[config.mk]
export PLATFORM = asap7
export DESIGN_NAME = gray_check
export DESIGN_NICKNAME = d
export VERILOG_FILES = /design/src/rtl/gray_check.sv
export SDC_FILE = /design/constraint.sdc
export NUM_CORES = 1
export LEC_CHECK = 0
export ABC_AREA = 1
export BUFFER_PORTS_ARGS = -buffer_cell BUFx2_ASAP7_75t_R
export CAP_MARGIN = 20
export CORE_ASPECT_RATIO = 0.8
export CORE_MARGIN = 2
export CORE_UTILIZATION = 58
export CORNER = TC
export CTS_BUF_LIST = BUFx8_ASAP7_75t_R
export CTS_CLUSTER_SIZE = 28
export DETAILED_ROUTE_END_ITERATION = 8
export PLACE_DENSITY = 0.89
export SYNTH_ARGS = -nofsm -noshare
export SYNTH_HDL_FRONTEND = slang
export SYNTH_SLANG_ARGS = --single-unit
[constraint.sdc]
# times in ps, capacitances in fF
create_clock -name clk -period 372 [get_ports clk]
set_input_delay 0 -clock clk [delete_from_list [all_inputs] [get_ports clk]]
set_output_delay 0 -clock clk [all_outputs]
set_load 2 [all_outputs]
[src/rtl/gray_check.sv]
// rtl/gray_check.sv - Gray sequence decoder and +1 sequence monitor
//
// Purpose:
//   Samples a Gray-coded count on each enabled clock and decodes it to binary.
//   Checks that each sample advances by exactly +1 (mod 2^WIDTH) relative to
//   the previous one. Flags, counts and recovers from sequence errors.
//
// Ports:
//   clk        in   rising-edge clock
//   reset      in   synchronous, active-high reset (priority over enable_in)
//   enable_in  in   sample qualifier
//   gray_in    in   [WIDTH-1:0] Gray-coded count from upstream
//   bin_out    out  [WIDTH-1:0] registered binary decode of last sample
//   bin_valid  out  one-cycle strobe after each accepted sample
//   seq_err    out  one-cycle pulse when a sample broke the +1 sequence
//   err_count  out  [ERR_CNT_W-1:0] saturating count of seq_err pulses
//   locked     out  high while tracking a valid sequence
//
// Build option:
//   GRAY_CHK_STICKY_EN - when defined, the error state is terminal until
//   reset: samples are still decoded but no further checking or counting.

module gray_check #(
  parameter int WIDTH     = 5,
  parameter int ERR_CNT_W = 8
) (
  input  logic                 clk,
  input  logic                 reset,
  input  logic                 enable_in,
  input  logic [WIDTH-1:0]     gray_in,
  output logic [WIDTH-1:0]     bin_out,
  output logic                 bin_valid,
  output logic                 seq_err,
  output logic [ERR_CNT_W-1:0] err_count,
  output logic                 locked
);

  typedef enum logic [1:0] {
    SYNC  = 2'd0,
    TRACK = 2'd1,
    ERROR = 2'd2
  } state_t;

  state_t               state_q, state_d;
  logic [WIDTH-1:0]     prev_bin_q, prev_bin_d;
  logic [WIDTH-1:0]     bin_out_q, bin_out_d;
  logic                 bin_valid_q, bin_valid_d;
  logic                 seq_err_q, seq_err_d;
  logic [ERR_CNT_W-1:0] err_count_q, err_count_d;

  logic [WIDTH-1:0]     decode;
  logic [WIDTH-1:0]     expected;

  // Binary bit i is the XOR of all Gray bits at or above i; computing it as a
  // reduction avoids a bit-level self-dependency inside the vector.
  always_comb begin
    decode = '0;
    for (int i = 0; i < WIDTH; i++) begin
      decode[i] = ^(gray_in >> i);
    end
  end

  // Natural wrap of the WIDTH-bit add gives the mod 2^WIDTH successor.
  assign expected = prev_bin_q + {{(WIDTH-1){1'b0}}, 1'b1};

  always_comb begin
    state_d     = state_q;
    prev_bin_d  = prev_bin_q;
    bin_out_d   = bin_out_q;
    bin_valid_d = 1'b0;
    seq_err_d   = 1'b0;
    err_count_d = err_count_q;

    case (state_q)
      SYNC: begin
        if (enable_in) begin
          prev_bin_d  = decode;
          bin_out_d   = decode;
          bin_valid_d = 1'b1;
          state_d     = TRACK;
        end
      end

      TRACK: begin
        if (enable_in) begin
          prev_bin_d  = decode;
          bin_out_d   = decode;
          bin_valid_d = 1'b1;
          if (decode != expected) begin
            seq_err_d = 1'b1;
            if (err_count_q != '1) begin
              err_count_d = err_count_q + 1'b1;
            end
            state_d = ERROR;
          end
        end
      end

      ERROR: begin
        if (enable_in) begin
          bin_out_d   = decode;
          bin_valid_d = 1'b1;
`ifdef GRAY_CHK_STICKY_EN
          // Terminal until reset: keep decoding, never re-lock.
          state_d     = ERROR;
`else
          // Resync: accept this sample unchecked as the new reference.
          prev_bin_d  = decode;
          state_d     = TRACK;
`endif
        end
      end

      // Unused encoding recovers to SYNC regardless of enable_in.
      default: begin
        state_d = SYNC;
      end
    endcase
  end

  always_ff @(posedge clk) begin
    if (reset) begin
      state_q     <= SYNC;
      prev_bin_q  <= '0;
      bin_out_q   <= '0;
      bin_valid_q <= 1'b0;
      seq_err_q   <= 1'b0;
      err_count_q <= '0;
    end else begin
      state_q     <= state_d;
      prev_bin_q  <= prev_bin_d;
      bin_out_q   <= bin_out_d;
      bin_valid_q <= bin_valid_d;
      seq_err_q   <= seq_err_d;
      err_count_q <= err_count_d;
    end
  end

  assign bin_out   = bin_out_q;
  assign bin_valid = bin_valid_q;
  assign seq_err   = seq_err_q;
  assign err_count = err_count_q;
  assign locked    = (state_q == TRACK);

endmodule

[asap7_excerpts/config.mk]
# Some lines of asap7/config.mk
# The design's config.mk overrides what is set with ?=.
export DONT_USE_CELLS          = *x1p*_ASAP7* *xp*_ASAP7*
export DONT_USE_CELLS          += SDF* ICG*
export PLACE_DENSITY ?= 0.60
export MIN_ROUTING_LAYER       ?= M2
export MIN_CLK_ROUTING_LAYER   ?= M4
export MAX_ROUTING_LAYER       ?= M7
[asap7_excerpts/tech.lef]
# Some lines of asap7/lef/asap7_tech_1x_201209.lef
LAYER M1
  TYPE ROUTING ;
  DIRECTION VERTICAL ;
  PITCH 0.036 ;
  WIDTH 0.018 ;
END M1
LAYER M2
  TYPE ROUTING ;
  DIRECTION HORIZONTAL ;
  WIDTH 0.018 ;
  PITCH 0.045 0.036 ;
END M2
LAYER M3
  TYPE ROUTING ;
  DIRECTION VERTICAL ;
  PITCH 0.036 ;
  WIDTH 0.018 ;
END M3
LAYER M4
  TYPE ROUTING ;
  DIRECTION HORIZONTAL ;
  PITCH 0.048 ;
  WIDTH 0.024 ;
END M4
LAYER M5
  TYPE ROUTING ;
  DIRECTION VERTICAL ;
  PITCH 0.048 ;
  WIDTH 0.024 ;
END M5
LAYER M6
  TYPE ROUTING ;
  DIRECTION HORIZONTAL ;
  PITCH 0.064 ;
  WIDTH 0.032 ;
END M6
LAYER M7
  TYPE ROUTING ;
  DIRECTION VERTICAL ;
  PITCH 0.064 ;
  WIDTH 0.032 ;
  TYPE ROUTING ;
  DIRECTION VERTICAL ;
END M7
# Some lines of asap7/lef/asap7sc7p5t_28_R_1x_220121a.lef
SITE asap7sc7p5t
  CLASS CORE ;
  SIZE 0.054 BY 0.270 ;
END asap7sc7p5t
[asap7_excerpts/setRC.tcl]
# Some lines of asap7/setRC.tcl
# kohm/um and fF/um, for estimates until the routed wires are extracted.
set_layer_rc -layer M2 -resistance 4.62311E-02 -capacitance 1.84542E-01
set_layer_rc -layer M3 -resistance 3.63251E-02 -capacitance 1.53955E-01
set_layer_rc -layer M4 -resistance 2.03083E-02 -capacitance 1.89434E-01
set_layer_rc -layer M5 -resistance 1.93005E-02 -capacitance 1.71593E-01
set_layer_rc -layer M6 -resistance 1.18619E-02 -capacitance 1.76146E-01
set_layer_rc -layer M7 -resistance 1.25311E-02 -capacitance 1.47030E-01
set_wire_rc -signal -resistance 3.23151E-02 -capacitance 1.73323E-01
set_wire_rc -clock -resistance 5.13971E-02 -capacitance 1.44549E-01
[asap7_excerpts/cells.lib]
/* An excerpt, not the whole library; the values are those that the flow read. It holds, for a
   selection of cell families, the type with the most instances after synthesis (run 1). It also
   covers part of the worst setup path after synthesis (run 1). Delay tables are given for some arcs
   of that path, cut to the rows and columns near its slews and loads. All files have the units and
   conditions of the first. Everything else is left out. */
/* asap7/lib/NLDM/asap7sc7p5t_INVBUF_RVT_TT_nldm_220122.lib.gz */
library (asap7sc7p5t_INVBUF_RVT_TT_nldm_211120) {
  delay_model : table_lookup;
  capacitive_load_unit (1,ff);
  leakage_power_unit : "1pW";
  time_unit : "1ps";
  voltage_unit : "1V";
  nom_temperature : 25;
  nom_voltage : 0.7;
  operating_conditions (PVT_0P7V_25C) {
    process : 1;
    temperature : 25;
    voltage : 0.7;
  }
  cell (INVx1_ASAP7_75t_R) {
    area : 0.04374;
    leakage_power () {
      value : 51.1588;
    }
    pin (Y) {
      direction : output;
      function : "!A";
      max_capacitance : 46.08;
    }
    pin (A) {
      direction : input;
      capacitance : 0.619928;
      rise_capacitance : 0.619928;
      fall_capacitance : 0.619647;
    }
  }
}
/* asap7/lib/NLDM/asap7sc7p5t_OA_RVT_TT_nldm_211120.lib.gz */
library (asap7sc7p5t_OA_RVT_TT_nldm_211120) {
  lu_table_template (delay_template_7x7_x1) {
    variable_1 : input_net_transition;
    variable_2 : total_output_net_capacitance;
  }
  cell (OAI21x1_ASAP7_75t_R) {
    area : 0.11664;
    pin (Y) {
      direction : output;
      function : "(!A1 * !A2) + (!B)";
      max_capacitance : 46.08;
      timing () {
        related_pin : "A1";
        timing_sense : negative_unate;
        timing_type : combinational;
        cell_fall (delay_template_7x7_x1) {
          index_1 ("40, 80");
          index_2 ("0.72, 1.44");
          values ( \
            "12.9795, 16.0822", \
            "16.2554, 20.3794" \
          );
        }
      }
    }
    pin (A1) {
      direction : input;
      capacitance : 1.1124;
      rise_capacitance : 1.1124;
      fall_capacitance : 1.09705;
    }
    pin (A2) {
      direction : input;
      capacitance : 0.952497;
      rise_capacitance : 0.952497;
      fall_capacitance : 0.952422;
    }
    pin (B) {
      direction : input;
      capacitance : 1.25069;
      rise_capacitance : 1.24855;
      fall_capacitance : 1.25069;
    }
  }
}
/* asap7/lib/NLDM/asap7sc7p5t_SEQ_RVT_TT_nldm_220123.lib */
library (asap7sc7p5t_SEQ_RVT_TT_nldm_220123) {
  lu_table_template (delay_template_7x7) {
    variable_1 : input_net_transition;
    variable_2 : total_output_net_capacitance;
  }
  cell (DFFHQNx1_ASAP7_75t_R) {
    area : 0.2916;
    leakage_power () {
      value : 229.737;
    }
    pin (QN) {
      direction : output;
      function : "IQN";
      max_capacitance : 46.08;
      timing () {
        related_pin : "CLK";
        timing_sense : non_unate;
        timing_type : rising_edge;
        cell_fall (delay_template_7x7) {
          index_1 ("5, 10");
          index_2 ("1.44, 2.88, 5.76");
          values ( \
            "50.6291, 58.9449, 71.3712", \
            "52.3665, 60.6831, 73.1098" \
          );
        }
      }
    }
    pin (CLK) {
      direction : input;
      capacitance : 0.474736;
      rise_capacitance : 0.474467;
      fall_capacitance : 0.474736;
    }
    pin (D) {
      direction : input;
      capacitance : 0.558822;
      rise_capacitance : 0.558822;
      fall_capacitance : 0.555706;
    }
    ff (IQN,IQNN) {
      clocked_on : "CLK";
      next_state : "!D";
    }
  }
}
/* asap7/lib/NLDM/asap7sc7p5t_SIMPLE_RVT_TT_nldm_211120.lib.gz */
library (asap7sc7p5t_SIMPLE_RVT_TT_nldm_211120) {
  lu_table_template (delay_template_7x7_x1) {
    variable_1 : input_net_transition;
    variable_2 : total_output_net_capacitance;
  }
  cell (NAND2x1_ASAP7_75t_R) {
    area : 0.08748;
    leakage_power () {
      value : 91.2355;
    }
    pin (Y) {
      direction : output;
      function : "(!A) + (!B)";
      max_capacitance : 46.08;
      timing () {
        related_pin : "B";
        timing_sense : negative_unate;
        timing_type : combinational;
        cell_fall (delay_template_7x7_x1) {
          index_1 ("20, 40");
          index_2 ("1.44, 2.88, 5.76, 11.52, 23.04");
          values ( \
            "13.1088, 17.7457, 25.9856, 42.3784, 75.3163", \
            "16.8992, 23.1671, 32.7547, 49.335, 82.1571" \
          );
        }
      }
    }
    pin (A) {
      direction : input;
      capacitance : 0.990183;
      rise_capacitance : 0.990183;
      fall_capacitance : 0.953971;
    }
    pin (B) {
      direction : input;
      capacitance : 0.990331;
      rise_capacitance : 0.988843;
      fall_capacitance : 0.990331;
    }
  }
  cell (NOR2x1_ASAP7_75t_R) {
    area : 0.08748;
    leakage_power () {
      value : 82.0628;
    }
    pin (Y) {
      direction : output;
      function : "(!A * !B)";
      max_capacitance : 46.08;
      timing () {
        related_pin : "B";
        timing_sense : negative_unate;
        timing_type : combinational;
        cell_rise (delay_template_7x7_x1) {
          index_1 ("10, 20, 40");
          index_2 ("1.44, 2.88");
          values ( \
            "12.7294, 18.3724", \
            "15.8252, 21.623", \
            "20.4139, 27.8606" \
          );
        }
      }
    }
    pin (A) {
      direction : input;
      capacitance : 1.00136;
      rise_capacitance : 0.963743;
      fall_capacitance : 1.00136;
    }
    pin (B) {
      direction : input;
      capacitance : 1.01718;
      rise_capacitance : 1.01718;
      fall_capacitance : 1.01471;
    }
  }
  cell (XOR2x2_ASAP7_75t_R) {
    area : 0.16038;
    leakage_power () {
      value : 239.295;
    }
    pin (Y) {
      direction : output;
      function : "(A * !B) + (!A * B)";
      max_capacitance : 92.16;
    }
    pin (A) {
      direction : input;
      capacitance : 0.920837;
      rise_capacitance : 0.839147;
      fall_capacitance : 0.920837;
    }
    pin (B) {
      direction : input;
      capacitance : 0.972031;
      rise_capacitance : 0.972031;
      fall_capacitance : 0.964337;
    }
  }
}
After elaboration in Yosys (flattened, before gate mapping)
Cells that the tools add are included.
{ "totals": {"reg_bits": 17, "inputBits": 8, "output_inout_bits": 16, "elab_cells": 36} }
{ "classes": {"addsub": 2, "n_eq_ne": 7, "muxes": 6, "bitwise_logic": 3, "reduce_logical": 13} }
{ "op_table": {"columns": ["op", "count"], "rows": [
  ["$reduce_xor 5->1", 5],
  ["$add 8x1->8 const B", 1],
  ["$ne 8x8->1 const B", 1],
  ["$mux 2", 3],
  ["$reduce_or 3->1", 2],
  ["$add 5x1->5 const B", 1],
  ["$ne 5x5->1", 1],
  ["$ne 2x1->1 const B", 2],
  ["$pmux 2 s2", 1],
  ["$reduce_and 4->1", 1],
  ["$reduce_or 2->1", 2],
  ["$not 1->1", 3],
  ["$reduce_and 3->1", 1],
  ["$eq 2x1->1 const B", 1],
  ["$eq 2x2->1 const B", 1],
  ["$logic_not 2->1", 1],
  ["$mux 1", 2],
  ["$ne 2x2->1 const B", 1],
  ["$reduce_and 2->1", 1]
]} }

Logic depth before layout (Yosys ltp)
Gate-level depths: netlist (run 1).
{ "logic_depth": {"word_depth": 5, "mapped_depth": 12, "depth_no_buf": 10} }

Worst setup path after synthesis (run 1)
OpenSTA, ideal clock, no wires.
{ "synth_timing": {"path_kind": "reg-to-reg", "startpoint": "register err_count_q[0], in the netlist err_count[0]", "endpoint": "register err_count_q[0], in the netlist err_count[0]", "arrival_ps": 287.9, "t_required_ps": 350.6, "setup_slack_ps": 62.7, "stages_incl_launch_ff": 9, "path_buffers": 0, "period_less_slack_ps": 309.3, "path_cell_list": "DFFHQNx1 -> OR4x1 -> NOR2x1 -> NAND2x1 -> NOR2x1 -> NAND2x1 -> INVx1 -> OAI21x1 -> AOI21x1"} }
{ "synth_between": {"elab_chain_len": 2, "elab_cells_between_ends": 3, "cone_classes": "add/sub (1); eq/ne (1); reduce/logical (1)"} }
{ "synth_rtl": {"columns": ["element", "line_no", "rtl"], "rows": [
  ["from (decl)", "49", "logic [ERR_CNT_W-1:0] err_count_q, err_count_d;"],
  ["from (signal assigned)", "135", "err_count_q <= err_count_d;"],
  ["branches (longest 2 deep; another with $add 8x1->8)", null, null]
]} }
Several ways; the timed one is not identified.
A chain may end at the register's enable or synchronous reset.

Use of the excerpt's cells after synthesis (run 1)
{ "synth_cell_usage": {"columns": ["cell", "count", "total_area_um2"], "rows": [
  ["INVx1", 27, 1.181],
  ["DFFHQNx1", 17, 4.957],
  ["NAND2x1", 16, 1.400],
  ["NOR2x1", 16, 1.400],
  ["XOR2x2", 14, 2.245],
  ["OAI21x1", 13, 1.516],
  ["types not in the excerpt (15)", 51, 6.269],
  ["all cells", 154, 18.969]
]} }

Worst setup path after synthesis (run 1), arc by arc
OpenSTA, ideal clock, no wires.
{ "synth_path_start": {"path_kind": "reg-to-reg", "launch_clk_at_ps": 0.0} }
{ "synth_arcs": {"columns": ["cell", "arc", "edges", "input_slew_ps", "fanout", "load_cap_fF", "arc_delay_ps"], "rows": [
  ["DFFHQNx1", "CLK -> QN", "rise -> fall", 0.0, 5, 4.37, 63.6],
  ["OR4x1", "D -> Y", "fall -> fall", 44.4, 2, 1.94, 49.8],
  ["NOR2x1", "B -> Y", "fall -> rise", 22.7, 2, 1.83, 18.1],
  ["NAND2x1", "B -> Y", "rise -> fall", 23.4, 2, 1.94, 15.4],
  ["NOR2x1", "B -> Y", "fall -> rise", 20.4, 2, 1.98, 18.1],
  ["NAND2x1", "B -> Y", "rise -> fall", 24.6, 8, 9.01, 36.8],
  ["INVx1", "A -> Y", "fall -> rise", 59.2, 7, 7.79, 55.0],
  ["OAI21x1", "A1 -> Y", "rise -> fall", 77.1, 1, 1.11, 18.2],
  ["AOI21x1", "A1 -> Y", "fall -> rise", 22.8, 1, 0.56, 12.8]
]} }
{ "synth_capture": {"arrival_ps": 287.9, "t_required_ps": 350.6, "setup_slack_ps": 62.7} }

==> results of run 1 <==
## worst min path at each step
stage / from / endpoint / slack, ps
after detailed placement: enable_in / state_q[0]$_SDFFE_PP0P_ / 39
after CTS: gray_in[4] / bin_out[4]$_SDFFE_PP0P_ / 7
after global placement: enable_in / state_q[0]$_SDFFE_PP0P_ / 37
final: gray_in[4] / bin_out[4]$_SDFFE_PP0P_ / 7
after global routing: gray_in[4] / bin_out[4]$_SDFFE_PP0P_ / 8
after floorplan: enable_in / state_q[0]$_SDFFE_PP0P_ / 17
## cells in the mapped netlist
library cell	n
NOR3x1_ASAP7_75t_R	1
NAND3x1_ASAP7_75t_R	9
OR4x1_ASAP7_75t_R	1
BUFx6f_ASAP7_75t_R	1
AO21x2_ASAP7_75t_R	1
XOR2x2_ASAP7_75t_R	14
BUFx2_ASAP7_75t_R	2
XNOR2x2_ASAP7_75t_R	3
NOR2x2_ASAP7_75t_R	1
OA211x2_ASAP7_75t_R	1
OAI21x1_ASAP7_75t_R	13
NAND2x1_ASAP7_75t_R	16
INVx1_ASAP7_75t_R	27
XOR2x1_ASAP7_75t_R	2
DFFHQNx1_ASAP7_75t_R	17
AOI21x1_ASAP7_75t_R	14
NOR2x1_ASAP7_75t_R	16
BUFx3_ASAP7_75t_R	1
OA21x2_ASAP7_75t_R	9
AND3x1_ASAP7_75t_R	2
AO21x1_ASAP7_75t_R	3
## where the power goes
part	leakage [nW]	internal, mW	switching [mW]	total [mW]
sequential	3.79	0.0575	0.00273	0.0603
clock	0.767	0.0281	0.0183	0.0464
combinational	13.5	0.0201	0.0276	0.0478
## flip-flops by register name, indices dropped and copies added (netlist names)
| signal | count |
|---|---|
| seq_err | 1 |
| bin_out | 5 |
| bin_valid | 1 |
| err_count | 8 |
| state_q | 2 |
## area by class of cell
| class | count | area, um2 |
|---|---|---|
| clock buffers | 3 | 0.525 |
| clock inverters | 1 | 0.0583 |
| fillers | 153 | 8.57 |
| inverters | 27 | 1.18 |
| multi-input cells | 106 | 12.5 |
| flip-flops and latches | 17 | 4.96 |
| well taps | 36 | 1.05 |
| repair buffers | 26 | 1.91 |
## cells by family (layout without fill, tap and decap cells)
group / count (synthesis) / in the layout / synth area share
AO/OA/AOI/OAI: 41 / 41 / 0.240
XOR/XNOR: 19 / 19 / 0.162
buffers and inverters: 31 / 57 / 0.0822
flip-flops: 17 / 17 / 0.261
AND/OR/NAND/NOR: 46 / 46 / 0.254
## routing by layer
layer,global-route usage,up-vias
M1,-,536
M2,0.0923,657
M3,0.104,62
M4,0.0238,15
M5,0.00778,0
M6,0,0
M7,0,-
## critical path: stages, from the launching register on
cell and delay (ps):
DFFHQNx1_ASAP7_75t_R 69, NOR2x1_ASAP7_75t_R 43, NAND2x1_ASAP7_75t_R 23, NAND2x1_ASAP7_75t_R 12
NAND2x1_ASAP7_75t_R 12, XOR2x2_ASAP7_75t_R 32, NOR2x1_ASAP7_75t_R 14, NAND2x1_ASAP7_75t_R 15
OAI21x1_ASAP7_75t_R 49, NOR2x2_ASAP7_75t_R 21, AO21x2_ASAP7_75t_R 28
==> out/summary.md, run 1 <==
The highest metal layer carrying signal wires in the routed design is M5. The worst setup path is captured at a flop. The logs give 22.1 um2 for the cell area after layout and 352 um for the total routed wirelength. The count of warnings emitted by yosys was 1; the number of cells traversed by the worst register-to-register path was 10. Total count of hold-check failures in the final report: 0. In the final timing run, aggregate negative setup slack is 0 ps. Including well taps, the total number of placed cells is 210. Kind of launch point of the worst setup path: a flop. The tree is rooted in a BUFx8_ASAP7_75t_R. The run finished with clean final reports. The slew at the pin closest to its max-slew limit is 109 ps.

Power spread over the standard cell area amounts to 6980 mW/mm2. The normalized max-slew margin is 0.659, and the part of the cycle the worst path needs is 0.873. TritonCTS built the clock tree. The logs give 0.721 for the utilization of the core after routing and 0.618 for the initial cell density of the core.

The total of hold buffers inserted after clock tree synthesis is 2, and the number of buffers inserted by post-CTS setup repair is 0. The core region is 30.7 um2. The critical path starts at bin_out[0]$_SDFFE_PP0P_. The first global-routing pass estimated 579 um of wire.

The number of gates given a new drive strength after cts is 0, and the proportion of synthesized chip area in sequential cells is 0.261. The total placed instance area is 21.4 um2, and the net count after synthesis is 162. The post-CTS clock slew at the launch and capture registers of the worst setup and hold paths came out at 14 ps. In the layout the commonest cells are 27 x INVx1_ASAP7_75t_R, 25 x BUFx2_ASAP7_75t_R, 17 x DFFHQNx1_ASAP7_75t_R. The tools report the number of I/O pins as 24.

In this run, the number of DRC markers left after iteration 0 of detailed routing was 25. The tools report the standby leakage power as 18.0 nW. Along the worst path, the maximum fanout reaches 8. The critical path class was flop to flop. The routed layout has 1270 vias. After the flow finishes, the layout carries non-filler instances totaling 216. The completed layout was analyzed and its total power is 154 uW. At the end of the flow, the number of nets in the layout was 189. In the final routing, the length of wire on M2 measures 125 um. The site row count is 18, and the ratio of cells with drive above 1 in the final layout is 0.328. Detailed placement finished with a half-perimeter wire length of 297 um. From synthesis to final layout, the design area changed by 16.7%. The library cell used most frequently in the layout, excluding fill and tap cells, is INVx1_ASAP7_75t_R. Setup violations remaining at the end of the flow were counted as 0.

The tools report the worst slack at placement as 46.8 ps. The netlist area before placement is 19.0 um2, and the length of the first detailed-routing pass in iterations is 2. Clock skew on the completed layout was measured at 1.64 ps. The worst register-to-register path begins at bin_out[0]$_SDFFE_PP0P_. The latest clock arrival within the worst-skew pair came out at 44 ps.

The routed design uses 184 um of M3 wire. Remaining global-route overflow: 0. Entering global routing, the biggest net connects 13 pins. After layout, the worst setup slack is 47.3 ps.

The tools report the number of global-route vias before repair as 1262. The tightest hold path in the finished design has a slack of 6.90 ps. Buffers placed on the I/O ports in this run total 23. Following the worst setup path forward leads to its endpoint at state_q[1]$_SDFFE_PP0P_. The total M4 wirelength after detailed routing was 34 um; the data arrival time of the critical path was 364 ps. The worst hold path passes through 3 cells. The share of the synthesized area in the top cell type works out to 0.261.

The number of H-tree levels is 1. The overall routing resource usage was 0.0474. Across the VDD grid, the largest voltage drop is 0.00212 V. The residual antenna-violating net count after detailed routing is 0, and the DRC violations left is 0. The clock buffer count from CTS was 3; the final antenna diode count was 0. For the count of distinct cell types in the synthesized netlist, the log shows 21. The area of the die came out at 94.7 um2. Counting flops and latches in the post-synthesis netlist gives 17. Max-cap violations in this run came to 0. The cell accounting for the most synthesized area was DFFHQNx1_ASAP7_75t_R.

The run gives 3.08 GHz as the highest attainable clock frequency. The smallest clock period supported by the final layout is computed as 325 ps. The tools report the number of pins with negative max-slew slack in the final report as 0. Setup repair after global routing left no endpoint under its margin. In the synthesized netlist, the number of instances is 154. Clock tree synthesis found a total of 17 sinks. The worst hold-check path type was primary input to flop.

In the routed layout, each cell is associated on average with a via count of 5.88. After detailed routing, the average wire length per cell comes to 1.63 um. The logs give 2 for the worst-case clock buffer depth and 412 ps for the required time at the endpoint of the critical path. The congestion estimate from routability-driven global placement came to 0.510. The synthesized area per cell is 0.123 um2. The width of the die works out to 10.4 um. Ranked by total cell area, the synthesized netlist is headed by DFFHQNx1_ASAP7_75t_R 26%, XOR2x2_ASAP7_75t_R 12%, AOI21x1_ASAP7_75t_R 8.6%. The tools report the setup slack on the worst flop-to-flop path as 47 ps. The die height was 9.11 um. In this run the critical register-to-register path is captured at state_q[1]$_SDFFE_PP0P_.
Power figures use the tool's default switching activity.
==> run 2, diff against run 1 <==
- PLACE_DENSITY: 0.89 -> 0.8
==> run 2 against run 1 <==
Combinational power shrank 1%. Cell count is the same. Non-clock buffer count unchanged. Flip-flop and latch count stayed put. Worst setup slack improved by 5.1 ps. Critical path depth stayed put. Largest power group unchanged. Highest routed layer unchanged.
==> out/summary.md, run 2 (same netlist as run 1, synthesis figures left out) <==
The run finished with clean final reports. The tools report the endpoint class of the critical path as a flop. For the count of routing violations after the opening detailed-route iteration, the log shows 25 (unchanged). The wire length per cell after detailed routing works out to 1.47 um (-9.7%). The library cells used most frequently in the layout, excluding fill and tap cells, are 28 x INVx1_ASAP7_75t_R, 25 x BUFx2_ASAP7_75t_R, 17 x DFFHQNx1_ASAP7_75t_R.

For the standby leakage power, the log shows 18.0 nW (-0.14%). The number of global-route vias before repair is 1189 (-5.8%). For the placed wire-length estimate, the log shows 271 um (-8.6%). The run gives 94.7 um2 (unchanged) as the area of the die.

TritonCTS built the clock tree. The ratio of cells with drive above 1 in the final layout was 0.322 (-0.00556); the net count reported at finish was 189 (unchanged). The worst-case clock buffer depth was 2 (unchanged); the site row count was 18 (unchanged). The core area came out at 30.7 um2 (unchanged).

The clock sink count came out at 17 (unchanged). The post-placement cell count is 210 (unchanged), and the final count of negative-setup-slack endpoints is 0 (unchanged). Number of filler instances in the final layout: 156 (+2.0%). The run gives 534 um (-7.8%) as the global-route wire length before repair.

The weighted congestion at the end of routability-driven global placement came out at 0.513 (+0.57%). The worst hold path belongs to the class primary input to flop. DRC violations left: 0 (unchanged). The overall via count from detail_route was 1290 (+1.6%).

The clock buffer count from CTS was 3 (unchanged). The final antenna diode count is 0 (unchanged), and the post-CTS clock slew at the launch and capture registers of the worst setup and hold paths is 14 ps (about the same). The tools report the data arrival time of the critical path as 349 ps (-16 ps).

Setup repair after global routing left no endpoint under its margin. The slew at the pin closest to its max-slew limit came out at 106 ps (-3.34 ps). For the largest net degree at the start of global routing, the log shows 13 (unchanged). The largest fanout on the critical path is 8 (unchanged). For the max-capacitance violation count, the log shows 0 (unchanged).

The die height came out at 9.11 um (unchanged). The clock skew was 2.06 ps (+0.421 ps); the length of the first detailed-routing pass in iterations was 2 (unchanged). The logs give 216 (unchanged) for the final non-filler cell total and 0.0442 (-0.00324) for the overall routing resource usage.

The number of gates given a new drive strength after cts was 0 (unchanged). For the maximum VDD drop, the log shows 0.00196 V (-7.5%). The tree is rooted in a BUFx8_ASAP7_75t_R. The run gives 1 (unchanged) as the number of H-tree levels. The width of the die is 10.4 um (unchanged), and the number of pins with negative max-slew slack in the final report is 0 (unchanged).

The library cell used most frequently in the layout, excluding fill and tap cells, is INVx1_ASAP7_75t_R. The part of the cycle the worst path needs came out at 0.859 (-0.0136). The run gives 0 (unchanged) as the total count of hold-check failures in the final report. The per-cell via count in the routed design was 5.97 (+1.6%); the total routed wirelength was 318 um (-9.7%). The number of flip-flops under the largest register name works out to 8 (unchanged).

The critical path class was flop to flop. The worst setup path is launched from a flop. The total negative setup slack was 0 ps (unchanged); the required time at the endpoint of the critical path was 401 ps (-10 ps).

For the post-layout total power, the log shows 153 uW (-0.85%). The logs give 0.618 (unchanged) for the initial cell density of the core and 0 (unchanged) for the remaining global-route overflow. The run gives 45 ps (about the same) as the latest clock arrival within the worst-skew pair. Synthesis-to-finish area growth: 16.6% (about the same).

The normalized max-slew margin is 0.670 (+0.0105), and the power per cell area is 6920 mW/mm2 (-0.78%). The number of buffers inserted by port buffering is 23 (unchanged), and the residual antenna-violating net count after detailed routing is 0 (unchanged). Highest attainable clock frequency: 3.13 GHz (+1.6%). The final critical delay including setup and external delays was 320 ps (-5.08 ps); the number of I/O pins was 24 (unchanged).
## run 2: final timing paths
kind	start	endpoint	slack [ps]	depth (start not counted)
setup / recovery	bin_out[0]$_SDFFE_PP0P_	err_count[6]$_SDFFE_PP0P_	52	10
hold / removal	enable_in	state_q[0]$_SDFFE_PP0P_	7	4
hold reg to reg	err_count[7]$_SDFFE_PP0P_	err_count[7]$_SDFFE_PP0P_	56	1
setup reg to reg	bin_out[0]$_SDFFE_PP0P_	err_count[6]$_SDFFE_PP0P_	52	10
## run 2: power by group
group	switching [mW]	total [mW]	internal [mW]
logic	0.0271	0.0473	0.0201
clock network	0.0178	0.0457	0.0279
registers	0.00266	0.0602	0.0575
total	0.0476	0.153	0.106
## run 2: layer usage
| metal | global-route usage | wire (um) | part of all wire |
|---|---|---|---|
| M5 | 0.0133 | 13 | 0.041 |
| M6 | 0 | 0 | 0 |
| M2 | 0.0940 | 127 | 0.40 |
| M3 | 0.0829 | 144 | 0.45 |
| M4 | 0.0251 | 33 | 0.10 |
| M7 | 0 | 0 | 0 |
## run 2: final cells by class
| type | instances | area (um2) | share of cell area |
|---|---|---|---|
| multi-input cells | 106 | 12.5 | 0.563 |
| flip-flops and latches | 17 | 4.96 | 0.224 |
| repair buffers | 26 | 1.91 | 0.0864 |
| inverters | 27 | 1.18 | 0.0534 |
| well taps | 36 | 1.05 | 0.0475 |
| clock buffers | 3 | 0.525 | 0.0237 |
| clock inverters | 1 | 0.0437 | 0.00198 |
## run 2: stage by stage
step / setup WS [ps] / cell area, um2 / util / hold slack, ps
after global placement: 58.7 / 21.4 / 0.697 / 37.1
after detailed placement: 51.6 / 21.4 / 0.697 / 38.6
after global routing: 34.7 / 22.1 / 0.720 / 7.17
after floorplan: 62.7 / 19.0 / - / 17.1
final: 52.4 / 22.1 / 0.720 / 6.65
after CTS: 51.2 / 22.1 / 0.720 / 6.25
## run 2: worst max-delay path: stages, from the launching register on
cell	delay, ps
DFFHQNx1_ASAP7_75t_R	69
NOR2x1_ASAP7_75t_R	42
NAND2x1_ASAP7_75t_R	22
NAND2x1_ASAP7_75t_R	12
NAND2x1_ASAP7_75t_R	12
XOR2x2_ASAP7_75t_R	31
NOR2x1_ASAP7_75t_R	14
NAND2x1_ASAP7_75t_R	14
OAI21x1_ASAP7_75t_R	48
OAI21x1_ASAP7_75t_R	21
AOI21x1_ASAP7_75t_R	16
## run 2: what timing repair did
item / CTS / global route
hold buffers: 2 / 0
hold endpoints to repair: 11 / 0
setup buffers: 0 / 0
